--- src/rtl/legendre_rom_arbiter_pkg.sv ---
// legendre_rom_arbiter_pkg: shared widths, ROM depth and the round-robin pick helper
package legendre_rom_arbiter_pkg;
    localparam int DEF_ADDR_W = 10;
    localparam int DEF_DATA_W = 16;
    localparam int MAX_REQ = 16;
    localparam int PTR_W = 4;
    localparam int AGE_W = 4;
    localparam int LEGENDRE_ROM_DEPTH = 641;
    function automatic logic [MAX_REQ-1:0] rr_pick(input logic [MAX_REQ-1:0] req_vec, input logic [PTR_W-1:0] ptr, input int n);
        logic [MAX_REQ-1:0] mask, rot, oh;
        logic [2*MAX_REQ-1:0] dbl, back;
        mask = MAX_REQ'((32'd1 << n) - 32'd1);
        dbl = ({{MAX_REQ{1'b0}}, req_vec & mask} << n) | {{MAX_REQ{1'b0}}, req_vec & mask};
        rot = MAX_REQ'(dbl >> ptr) & mask;
        oh = rot & (-rot);
        back = {{MAX_REQ{1'b0}}, oh} << ptr;
        return (back[MAX_REQ-1:0] | MAX_REQ'(back >> n)) & mask;
    endfunction
endpackage

--- src/rtl/legendre_rom_arbiter_if.sv ---
// legendre_rom_arbiter_if: requester-side read bus shared by all PRN generator ports
interface legendre_rom_arbiter_if #(
    parameter int NUM_REQ = 8,
    parameter int ADDR_W = legendre_rom_arbiter_pkg::DEF_ADDR_W,
    parameter int DATA_W = legendre_rom_arbiter_pkg::DEF_DATA_W
) ();
    logic [NUM_REQ-1:0] req_rd, req_preempt, req_valid, data_owner;
    logic [NUM_REQ*ADDR_W-1:0] req_addr;
    logic [DATA_W-1:0] legendre_data;
    modport master(output req_rd, req_preempt, req_addr, input req_valid, legendre_data, data_owner);
    modport slave(input req_rd, req_preempt, req_addr, output req_valid, legendre_data, data_owner);
endinterface

--- src/rtl/legendre_rr_pick.sv ---
// legendre_rr_pick: one-hot pick of the first request at or after ptr, wrapping modulo N
module legendre_rr_pick import legendre_rom_arbiter_pkg::*; #(
    parameter int N = 8
) (
    input  logic [N-1:0]     req,
    input  logic [PTR_W-1:0] ptr,
    output logic [N-1:0]     gnt
);
    assign gnt = N'(rr_pick(MAX_REQ'(req), ptr, N));
endmodule

--- src/rtl/legendre_rom_arbiter.sv ---
// legendre_rom_arbiter: shares one Legendre ROM among NUM_REQ read ports (urgent, aged, round-robin)
module legendre_rom_arbiter import legendre_rom_arbiter_pkg::*; #(
    parameter int NUM_REQ = 8,
    parameter int ADDR_W = DEF_ADDR_W,
    parameter int DATA_W = DEF_DATA_W,
    parameter int AGE_MAX = 15
) (
    input  logic                  clk,
    input  logic                  rst_b,
    legendre_rom_arbiter_if.slave bus,
    output logic                  rom_en,
    output logic [ADDR_W-1:0]     rom_addr,
    input  logic                  rom_busy,
    input  logic [DATA_W-1:0]     rom_q
);
    logic live;
    logic [PTR_W-1:0] rr_ptr, ptr_nxt;
    logic [AGE_W-1:0] age [NUM_REQ];
    logic [NUM_REQ-1:0] elig, aged, urg, gnt_u, gnt_n, gnt, owner_q;
    logic [ADDR_W-1:0] addr_q, win_addr;
    assign elig = bus.req_rd & ~{NUM_REQ{rom_busy | ~live | ~rst_b}};
    assign urg = elig & (bus.req_preempt | aged);
    legendre_rr_pick #(.N(NUM_REQ)) u_pick_urg (.req(urg), .ptr(rr_ptr), .gnt(gnt_u));
    legendre_rr_pick #(.N(NUM_REQ)) u_pick_norm (.req(elig), .ptr(rr_ptr), .gnt(gnt_n));
    assign gnt = |urg ? gnt_u : gnt_n;
    always_comb begin
        win_addr = '0;
        ptr_nxt = rr_ptr;
        for (int i = 0; i < NUM_REQ; i++) begin
            aged[i] = age[i] == AGE_W'(AGE_MAX);
            if (gnt[i]) begin
                win_addr = bus.req_addr[i*ADDR_W +: ADDR_W];
                ptr_nxt = (i == NUM_REQ - 1) ? '0 : PTR_W'(i + 1);
            end
        end
    end
    assign bus.req_valid = gnt;
    assign rom_en = |gnt;
    assign rom_addr = rom_en ? win_addr : rst_b ? addr_q : '0;
    assign bus.data_owner = rst_b ? owner_q : '0;
    assign bus.legendre_data = rom_q;
    // live stays low for the first cycle after reset release, holding off grants
    always_ff @(posedge clk) begin
        if (!rst_b) begin
            live <= 1'b0;
            rr_ptr <= '0;
            addr_q <= '0;
            owner_q <= '0;
        end else begin
            live <= 1'b1;
            rr_ptr <= ptr_nxt;
            owner_q <= gnt;
            if (rom_en) addr_q <= win_addr;
        end
    end
    always_ff @(posedge clk)
        for (int i = 0; i < NUM_REQ; i++)
            age[i] <= (!rst_b || !bus.req_rd[i] || gnt[i]) ? '0 : aged[i] ? age[i] : age[i] + AGE_W'(1);
endmodule

--- src/flat_wrapper.sv ---
// flat-port wrapper written by rule: the top's interface ports become plain ports
module legendre_rom_arbiter_flat import legendre_rom_arbiter_pkg::*;
#(
    parameter int NUM_REQ = 8,
    parameter int ADDR_W = DEF_ADDR_W,
    parameter int DATA_W = DEF_DATA_W,
    parameter int AGE_MAX = 15
)
  (clk, rst_b, rom_en, rom_addr, rom_busy, rom_q, bus_req_rd, bus_req_preempt, bus_req_addr, bus_req_valid, bus_legendre_data, bus_data_owner);
  legendre_rom_arbiter_if #(.NUM_REQ(NUM_REQ), .ADDR_W(ADDR_W), .DATA_W(DATA_W)) bus_i ();
  input  logic clk;
  input  logic rst_b;
  output logic rom_en;
  output logic [ADDR_W-1:0] rom_addr;
  input  logic rom_busy;
  input  logic [DATA_W-1:0] rom_q;
  input wire logic [$bits(bus_i.req_rd)-1:0] bus_req_rd;
  input wire logic [$bits(bus_i.req_preempt)-1:0] bus_req_preempt;
  input wire logic [$bits(bus_i.req_addr)-1:0] bus_req_addr;
  output wire logic [$bits(bus_i.req_valid)-1:0] bus_req_valid;
  output wire logic [$bits(bus_i.legendre_data)-1:0] bus_legendre_data;
  output wire logic [$bits(bus_i.data_owner)-1:0] bus_data_owner;
  assign bus_i.req_rd = bus_req_rd;
  assign bus_i.req_preempt = bus_req_preempt;
  assign bus_i.req_addr = bus_req_addr;
  assign bus_req_valid = bus_i.req_valid;
  assign bus_legendre_data = bus_i.legendre_data;
  assign bus_data_owner = bus_i.data_owner;
  legendre_rom_arbiter #(.NUM_REQ(NUM_REQ), .ADDR_W(ADDR_W), .DATA_W(DATA_W), .AGE_MAX(AGE_MAX)) u_core (.clk(clk), .rst_b(rst_b), .bus(bus_i), .rom_en(rom_en), .rom_addr(rom_addr), .rom_busy(rom_busy), .rom_q(rom_q));
endmodule
--- config.mk ---
export PLATFORM = asap7
export DESIGN_NAME = legendre_rom_arbiter_flat
export DESIGN_NICKNAME = d
export VERILOG_FILES = /design/src/rtl/legendre_rom_arbiter_pkg.sv /design/src/rtl/legendre_rom_arbiter_if.sv /design/src/rtl/legendre_rr_pick.sv /design/src/rtl/legendre_rom_arbiter.sv /design/src/flat_wrapper.sv
export SDC_FILE = /design/constraint.sdc
export NUM_CORES = 1
export LEC_CHECK = 0
export CAP_MARGIN = 10
export CORE_MARGIN = 1.5
export CORE_UTILIZATION = 45
export CORNER = BC
export DETAILED_ROUTE_END_ITERATION = 7
export DONT_BUFFER_PORTS = 1
export GPL_TIMING_DRIVEN = 0
export PLACE_DENSITY_LB_ADDON = 0.15
export SLEW_MARGIN = 40
export SYNTH_ARGS = -nofsm -noshare
export SYNTH_HDL_FRONTEND = slang
export SYNTH_HIERARCHICAL = 1
export SYNTH_MINIMUM_KEEP_SIZE = 0
export SYNTH_SLANG_ARGS = --single-unit
--- constraint.sdc ---
# times in ps, capacitances in fF
create_clock -name clk -period 645 [get_ports clk]
set_clock_uncertainty 20 [all_clocks]
set_input_delay 0 -clock clk [delete_from_list [all_inputs] [get_ports clk]]
set_output_delay 0 -clock clk [all_outputs]
set_load 0.5 [all_outputs]
==> reports/metrics.csv, run 1 <==
metric,value,unit
hold path start,rom_q[10],
placement row count,52,
Post-CTS Setup Repair Bufs,0,
DRT antenna net count,0,
CP Data Required Time,663,ps
sequential-to-total area share from yosys stat,17.34,%
Die Wd,17.21,um
Initial Util,45.72,%
Fin. Hold Viols,0,
final setup TNS,0,ps
area grow syn2layout,17.45,%
vias in the first global route,8041,
first-pass GRT wire length,4133,um
Max clock buf depth,2,
crit share post-route,83.72,%
"commonest non-fill, non-tap cell in the layout",BUFx2,
die footprint,296.0,sq um
H-tree lvl count,2,
Mean Syn Cell Area,0.1118,sq um
max_cap viols,0,
max-slew violation count,0,
worst rel slew slack,74.19,%
Period minus WS final,540.0,ps
status,finished clean,
final setup violation count,0,
Routed WL per cell,2.505,um
Die H,17.21,um
vias post-DR,8702,
total grt overflow,0,
CP Class,reg2reg,
fmax,1.852,GHz
GPL Wtd Cong,0.6020,
Yosys cell types,41,
Worst Setup SP,u_core/live,
Post-Syn Area,90.82,sq um
WP data arrival,558,ps
crit path launch type,flop,
filler instances,1093,
largest net degree at the start of global routing,18,
reg2reg start,u_core/live,
Setup crit end kind,flop,
most frequent cells in the layout,"BUFx2 (224), AO21x1 (66), INVx1 (61)",
"Max FO, Critical Path",10,
placed cell area,94.25,sq um
dpl hpwl,2097,um
Lkg Pwr,0.07269,uW
post-route cell area,106.7,sq um
ys flop type,DFFHQNx1,
drt pass-1 iters,4,
cells after synthesis,812,
CTS sink cnt,54,
vias per std cell,7.969,
IO Port Bufs,0,
Nets,1102,
RSZ-0062 raised after global routing,false,
core footprint,198.6,sq um
"Clk pin slew, worst setup/hold paths",23,ps
Yosys warning total,35,
CTS tree,done,
DRC viols,0,
Power per Cell Area,13290,nW/um^2
Tot GR Track Use,10.56,%
Hold WC Path Type,in2out,
synthesized flop and latch total,54,
share of cells above drive strength 1,48.58,%
Async SR Flop Fraction,0,%
Skew-Pair Late Insertion Delay,46,ps
total CTS buffers,5,
root buffer cell,BUFx4,
Routed WL,2736,um
DRT iter0 DRCs,274,
Worst-Margin Slew,82.59,ps
antenna cells,0,
I/O pin cnt,158,
VDD IR-drop max,3.888,mV
==> stage by stage <==
stage	std cells	setup slack (ps)	power, uW	utilization [%]	hold WS [ps]
finish	1092	105.0	1418	53.70	1.446
global route	1092	88.58	1461	53.70	2.117
CTS	1092	107.2	1406	53.70	1.616
detailed placement	925	140.8	1207	47.45	-28.77
global placement	925	142.9	1200	47.45	-28.80
floorplan	821	182.5	1089	-	-29.20
==> routing by layer <==
metal  routed length [um]  track usage, %  part of all wire, %  vias to the layer above
M1                      -               -                    -                     3355
M2                    976           22.68                   36                     4620
M3                   1352           22.42                   49                      632
M4                    305           3.242                   11                       95
M5                    101           2.509                  3.7                        0
M6                      0               0                    0                        0
M7                      0               0                    0                        -
==> synth_stat cells, types with 5 or more instances <==
master	number	area share (%)
AO21x1	66	6.4
BUFx2	65	5.2
INVx1	61	2.9
OA211x2	58	7.4
DFFHQNx1	54	17
NOR2x1	53	5.1
OA21x2	51	5.7
AND2x2	48	4.6
AND3x1	45	4.3
OR3x1	37	3.6
AND4x1	32	3.6
OR4x1	32	3.6
OR2x2	28	2.7
NAND2x1	24	2.3
AND5x1	20	2.6
OA31x2	20	4.8
OAI21x1	15	1.9
AO221x1	14	2.2
AOI21x1	10	1.3
BUFx6f	10	1.6
OA22x2	10	1.6
NOR3x1	7	1.2
AOI211x1	6	1.2
AO32x1	5	0.64
BUFx3	5	0.48
==> flip-flops by register name, indices dropped and copies added, names as in the netlist <==
register	flops
u_core/owner_q	8
u_core/live	1
u_core/addr_q	10
u_core/rr_ptr	3
u_core/age	32
==> repair_timing <==
action | in CTS | in global routing
hold buffers | 159 | 0
endpoints found under the hold margin | 70 | 0
gates resized for setup | 0 | 0
==> worst paths after layout <==
path	to	cells past startpoint	slack [ps]
min reg2reg	u_core/age[1][15]	1	25
max reg2reg	u_core/addr_q[7]	23	105
min	bus_legendre_data[10]	2	1
max	u_core/addr_q[7]	23	105
==> report_power, final <==
group	switching, uW	internal [uW]	total [uW]
combinational	552	599	1150
clock	44.4	25.2	69.6
sequential	21.1	176	197
==> area by class of cell <==
type	instances	area (sq um)	area share (%)
clock inverters	2	0.2041	0.1914
multi-input cells	613	65.49	61.40
flip-flops and latches	54	15.75	14.76
well taps	104	3.033	2.843
inverters	63	2.785	2.611
tie cells	10	0.4374	0.4101
repair buffers	159	11.59	10.87
clock buffers	6	0.6269	0.5878
plain buffers	81	6.751	6.329
==> logic make-up (layout without fill, tap and decap cells) <==
logic type	after synthesis	in the layout	synth area share, %
buf+inv	144	311	10.50
simple gates	337	337	35.21
compound gates	276	276	36.91
other cells	1	10	0.04816
flops	54	54	17.34
==> critical path, stage by stage, from the launching register on <==
cell,delay (ps)
DFFHQNx1,38
INVx1,9
AND3x2,21
BUFx2,27
AND2x2,27
NAND2x2,10
OA211x2,22
AO21x1,13
AO221x1,20
BUFx6f,16
AND5x1,34
OA21x2,22
OR3x1,14
OA211x2,21
AND3x1,22
NOR2x1,23
INVx1,18
BUFx2,28
AO221x1,25
AND5x1,35
BUFx2,18
OA31x2,18
BUFx2,12
BUFx2,12
(Power assumes the default switching activity.)
==> run 2, diff against run 1 <==
==> constraint.sdc (replaced) <==
# times in ps, capacitances in fF
create_clock -name clk -period 475 [get_ports clk]
set_clock_uncertainty 20 [all_clocks]
set_input_delay 0 -clock clk [delete_from_list [all_inputs] [get_ports clk]]
set_output_delay 0 -clock clk [all_outputs]
set_load 0.5 [all_outputs]
==> reports/metrics.csv, run 2 (synthesis gave the netlist of run 1 again) <==
metric,value,unit,change
fmax,2.020,GHz,
CTS tree,done,,
"commonest non-fill, non-tap cell in the layout",BUFx2,,
total CTS buffers,5,,unchanged
most flop-heavy register,u_core/age,,
WP data arrival,475,ps,-83 ps
vias in the first global route,8499,,+5.7%
CP Data Required Time,455,ps,-208 ps
final setup violation count,10,,+10
DRC viols,0,,unchanged
pre-CTS setup slack,-29.20,ps,-170.0 ps
Lkg Pwr,0.08342,uW,+15%
Max clock buf depth,2,,unchanged
Worst path max stage delay,47,ps,+9 ps
"Max FO, Critical Path",5,,-5
cell mode on critical path,OA211x2,,
dpl hpwl,2097,um,unchanged
H-tree lvl count,2,,unchanged
placement row count,52,,unchanged
drt pass-1 iters,4,,unchanged
die footprint,296.0,sq um,unchanged
CP bufs+invs,2,,-6
CTS sink cnt,54,,unchanged
Nets,1214,,+10%
Routed WL,3011,um,+10%
first-pass GRT wire length,4418,um,+6.9%
CP Class,reg2out,,
RSZ-0062 raised after global routing,true,,
VDD IR-drop max,4.925,mV,+27%
Top Family by Delay on Critical Path,compound AO/OA/AOI/OAI gates,,
most frequent cells in the layout,"BUFx2 (267), BUFx3 (68), AO21x1 (64)",,
final setup TNS,-174.3,ps,-174.3 ps
Period minus WS final,494.9,ps,
Die Wd,17.21,um,unchanged
Skew-Pair Late Insertion Delay,47,ps,about the same
Worst-Margin Slew,71.55,ps,-11.04 ps
DRT iter0 DRCs,230,,-16%
Routed WL per cell,2.501,um,-0.19%
core footprint,198.6,sq um,unchanged
root buffer cell,BUFx4,,
I/O pin cnt,158,,unchanged
Tot GR Track Use,11.35,%,+0.79 points
DRT antenna net count,0,,unchanged
max-slew violation count,0,,unchanged
crit path launch type,flop,,
Initial Util,45.72,%,unchanged
IO Port Bufs,0,,unchanged
status,"finished, violations left",,
Crit-path slowest cell,DFFHQNx2,,
share of cells above drive strength 1,56.64,%,+8.1 points
vias post-DR,9423,,+8.3%
largest net degree at the start of global routing,18,,unchanged
vias per std cell,7.826,,-1.8%
antenna cells,0,,unchanged
total grt overflow,0,,unchanged
Die H,17.21,um,unchanged
Layout Cells excl Fill,1204,,+10%
Power per Cell Area,17350,nW/um^2,+31%
"Clk pin slew, worst setup/hold paths",26,ps,+3 ps
Setup crit end kind,output pin,,
crit share post-route,104.2,%,
Fin. Hold Viols,2,,+2
Worst Slack Setup Final,-19.95,ps,-125.0 ps
worst rel slew slack,77.64,%,+3.5 points
critical-path cell list,"OR3x2, NOR2x1, OA211x2, NAND2x2, OA211x2, AO21x1, AO221x1, BUFx3, BUFx3, NAND2x1, OAI21x1, AO21x1, OA22x2, AND2x4, OA211x2, OR4x1, AO221x1, AND5x1, OR3x1",,
GPL Wtd Cong,0.6020,,unchanged
failing checks,"hold timing, setup timing",,
area grow syn2layout,30.25,%,
dpl cells,925,,unchanged
max_cap viols,0,,unchanged
max FFs per register,32,,unchanged
worst hold slack,-1.849,ps,-3.295 ps
Hold WC Path Type,in2reg,,
Regs by FF count,"u_core/age: 32 flops, u_core/addr_q: 10 flops, u_core/owner_q: 8 flops",,
[run 2: cell types whose count changed in the layout (fill, tap and decap cells not counted), sizes merged]
| cell | previous run | this run |
|---|---|---|
| AND2 | 50 | 51 |
| AO21 | 68 | 69 |
| BUF | 246 | 356 |
[run 2: area by class of cell]
cell class | instances | area (sq um)
Fill cell | 1005 | 80.35
Clock buffer | 6 | 0.6269
Multi-Input combinational cell | 615 | 67.65
Tap cell | 104 | 3.033
Clock inverter | 2 | 0.2041
Inverter | 63 | 2.858
Timing Repair Buffer | 272 | 20.89
Buffer | 78 | 6.707
Tie cell | 10 | 0.4374
Sequential cell | 54 | 15.88
[run 2: through the flow]
step | area (sq um) | util (%) | power [uW]
after global placement | 94.25 | 47.45 | 1629
final | 118.3 | 59.55 | 2052
after floorplan | 91.21 | - | 1479
after detailed placement | 94.25 | 47.45 | 1639
after global routing | 118.3 | 59.55 | 2104
after CTS | 114.4 | 57.59 | 1971
[run 2: worst register-to-register path, stage by stage (launching register included)]
cell and delay, ps:
DFFHQNx2 47, OR3x2 28, NOR2x1 10, OA211x2 29, NAND2x2 8, OA211x2 27, AO21x1 17, AO221x1 25
BUFx6f 17, AND5x2 20, OA21x2 16, OR3x1 19, OA211x2 27, OA21x2 15, OR4x1 32, OR5x1 42
BUFx6f 22, NOR2x2 10, BUFx3 13, OA31x2 18
[run 2: path summary, 6_finish.rpt]
kind                          start                 to  slack [ps]  cells past startpoint
hold / removal     bus_req_addr[25]   u_core/addr_q[5]          -2                      5
setup reg to reg   u_core/age[1][9]   u_core/addr_q[0]           3                     19
hold reg to reg   u_core/age[1][15]  u_core/age[1][15]          25                      1
setup / recovery   u_core/age[1][9]        rom_addr[4]         -20                     19
[run 2: what timing repair did]
item	CTS	global route
pin swaps	35	31
hold buffers	195	16
hold endpoints to repair	70	8
resized for setup	36	20
gates cloned	3	2
setup buffers	36	22
endpoints found under the setup margin	24	21
[run 2: per-layer routing]
metal	vias to the layer above	track usage, %	part of all wire (%)	wire, um
M4	116	3.556	12	372
M2	4921	24.05	34	1013
M6	0	0	0	0
M5	0	2.711	4.4	131
M7	-	0	0	0
M3	804	24.32	50	1493
M1	3582	-	-	-
[run 2: power breakdown]
part | internal (uW) | leakage [uW] | switching, uW
Clock | 34.3 | 0.000631 | 60.1
Combinational | 887 | 0.0736 | 805
Sequential | 240 | 0.00917 | 25.8
Total | 1160 | 0.0834 | 891
==> run 3, diff against run 2 <==
--- a/config.mk
+++ b/config.mk
@@ -16,6 +16,4 @@
 export SLEW_MARGIN = 40
 export SYNTH_ARGS = -nofsm -noshare
 export SYNTH_HDL_FRONTEND = slang
-export SYNTH_HIERARCHICAL = 1
-export SYNTH_MINIMUM_KEEP_SIZE = 0
 export SYNTH_SLANG_ARGS = --single-unit
==> reports/metrics.csv, run 3 <==
metric,value,unit,change
IO Port Bufs,0,,unchanged
Period minus WS final,455.6,ps,-39.35 ps
status,finished clean,,
most frequent cell after synthesis,INVx1,,
Power per Cell Area,17270,nW/um^2,-0.48%
hold path start,bus_req_rd[5],,
I/O pin cnt,158,,unchanged
final setup TNS,0,ps,+174.3 ps
"Clk pin slew, worst setup/hold paths",24,ps,-2 ps
Routed WL,2454,um,-18%
root buffer cell,BUFx4,,
WP data arrival,436,ps,-39 ps
ys flop type,DFFHQNx1,,
Fin. Hold Viols,0,,-2
pre-CTS setup slack,70.53,ps,+99.73 ps
Routed WL per cell,2.656,um,+6.2%
Post-CTS Setup Repair Bufs,0,,-100%
"Max FO, Critical Path",10,,+5
Worst Setup SP,u_core.rr_ptr[2],,
placed cell area,83.25,sq um,-12%
H-tree lvl count,2,,unchanged
"commonest non-fill, non-tap cell in the layout",BUFx2,,
fmax,2.195,GHz,+8.6%
area grow syn2layout,18.24,%,
CP Class,reg2out,,
Worst-Margin Slew,62.24,ps,-9.308 ps
first-pass GRT wire length,3687,um,-17%
core footprint,176.5,sq um,-11%
Die H,16.37,um,-4.9%
Setup crit end kind,output pin,,
GPL Wtd Cong,0.5863,,-2.6%
drt pass-1 iters,5,,+1
max FFs per register,32,,unchanged
most flop-heavy register,u_core.age,,
Synth top cells by count,"INVx1 (61), DFFHQNx1 (54), BUFx2 (39), OR4x1 (39), OA211x2 (36)",,
sequential-to-total area share from yosys stat,19.59,%,+2.2 points
total grt overflow,0,,unchanged
Yosys cell types,46,,+12%
CP Data Required Time,455,ps,about the same
crit path launch type,flop,,
vias in the first global route,7080,,-17%
Skew-Pair Late Insertion Delay,47,ps,about the same
post-route cell area,95.06,sq um,-20%
Layout Cells excl Fill,924,,-23%
max-slew violation count,0,,unchanged
Lkg Pwr,0.05930,uW,-29%
CTS sink cnt,54,,unchanged
crit share post-route,95.91,%,-8.3 points
Worst path max stage delay,53,ps,+7 ps
Async SR Flop Fraction,0,%,unchanged
max_cap viols,0,,unchanged
dpl cells,774,,-16%
Die Wd,16.37,um,-4.9%
critical-path cell list,"INVx1, BUFx2, AND2x2, OA211x2, OR4x1, AOI21x1, AND4x1, AO221x1, BUFx6f, AOI21x1, AND4x1, BUFx3, AND3x1, OR4x2",,
worst rel slew slack,80.55,%,+2.9 points
reg2reg start,u_core.rr_ptr[2],,
DRT antenna net count,0,,unchanged
DRC viols,0,,unchanged
vias per std cell,8.528,,+9.0%
Max clock buf depth,2,,unchanged
DRT iter0 DRCs,184,,-20%
dpl hpwl,1888,um,-10%
Tot GR Track Use,10.68,%,-0.67 points
final setup violation count,0,,-10
Hold WC Path Type,in2reg,,
Pwr Total,1641,uW,-20%
cells after synthesis,676,,-17%
synthesized flop and latch total,54,,unchanged
Crit-path slowest cell,DFFHQNx1,,
Post-Syn Area,80.39,sq um,-11%
total CTS buffers,5,,unchanged
vias post-DR,7880,,-16%
RSZ-0062 raised after global routing,false,,
share of cells above drive strength 1,42.37,%,-14 points
Worst Slack Setup Final,19.41,ps,+39.35 ps
Initial Util,45.56,%,-0.16 points
Mean Syn Cell Area,0.1189,sq um,+6.3%
Yosys warning total,1,,-97%
largest net degree at the start of global routing,18,,unchanged
Regs by FF count,"u_core.age: 32 flops, u_core.addr_q: 10 flops, u_core.owner_q: 8 flops",,
synthesized net count,791,,
Nets,940,,-23%
CTS tree,done,,
Yosys top cell area share,19.59,%,+2.2 points
most frequent cells in the layout,"BUFx2 (181), INVx1 (61), DFFHQNx1 (54)",,
die footprint,267.8,sq um,-9.5%
top cell type by total area after synthesis,DFFHQNx1,,
VDD IR-drop max,5.339,mV,+8.4%
antenna cells,0,,unchanged
Synth area leaders,"DFFHQNx1 (20%), AO221x1 (5.3%), OA211x2 (5.2%)",,
placement row count,49,,-5.8%
-- run 3: worst max-delay path: cells and delay by family (launching register included) --
kind	cells	cell delay, ps
buffers and inverters	4	73
flip-flops	1	53
AO/OA/AOI/OAI	4	98
AND/OR/NAND/NOR	6	155
-- run 3: final timing paths --
kind	endpoint	slack, ps	depth (start not counted)
worst max-delay path	rom_addr[7]	19	14
worst min-delay path	u_core.age[1][5]	1	5
worst max register to register	u_core.addr_q[6]	20	19
worst min register to register	u_core.age[0][15]	23	1
-- run 3: layer usage --
metal	wire [um]	global-route usage, %	vias to the layer above
M7	0	0	-
M1	-	-	2904
M2	848	24.21	4147
M5	160	3.609	2
M6	1	0	0
M4	350	3.722	130
M3	1093	20.56	697
-- run 3: metrics by stage --
step	utilization, %	hold WS [ps]
final	53.87	1.073
after global routing	53.87	1.731
after CTS	53.87	0.2851
after detailed placement	47.18	-28.40
after global placement	47.18	-28.30
after floorplan	-	-29.20
-- run 3: cell type report --
| type | count | area (sq um) |
|---|---|---|
| buffer | 62 | 5.672 |
| clock buffer | 7 | 1.385 |
| clock inverter | 1 | 0.07290 |
| fill | 966 | 81.40 |
| inverter | 63 | 2.785 |
| multi-input combinational | 497 | 56.19 |
| sequential | 54 | 15.75 |
| tap | 98 | 2.858 |
| timing repair buffer | 142 | 10.35 |
-- run 3: where the power goes --
part           switching (uW)  internal [uW]
combinational             626            601
sequential               25.4            244
clock                    62.4           82.5
total                     714            927
-- run 3: cells by family (layout without fill, tap and decap cells) --
| group | count (synthesis) | count (layout) | synth area share, % |
|---|---|---|---|
| buf+inv | 125 | 275 | 10.52 |
| compound gates | 259 | 259 | 41.06 |
| simple gates | 238 | 238 | 28.84 |
| flops | 54 | 54 | 19.59 |
-- run 3: repair_timing --
item                                   in CTS  in global routing
gates resized for setup                     0                  0
endpoints found under the hold margin      62                  0
setup endpoints to repair                   0                  0
hold buffers                              142                  0
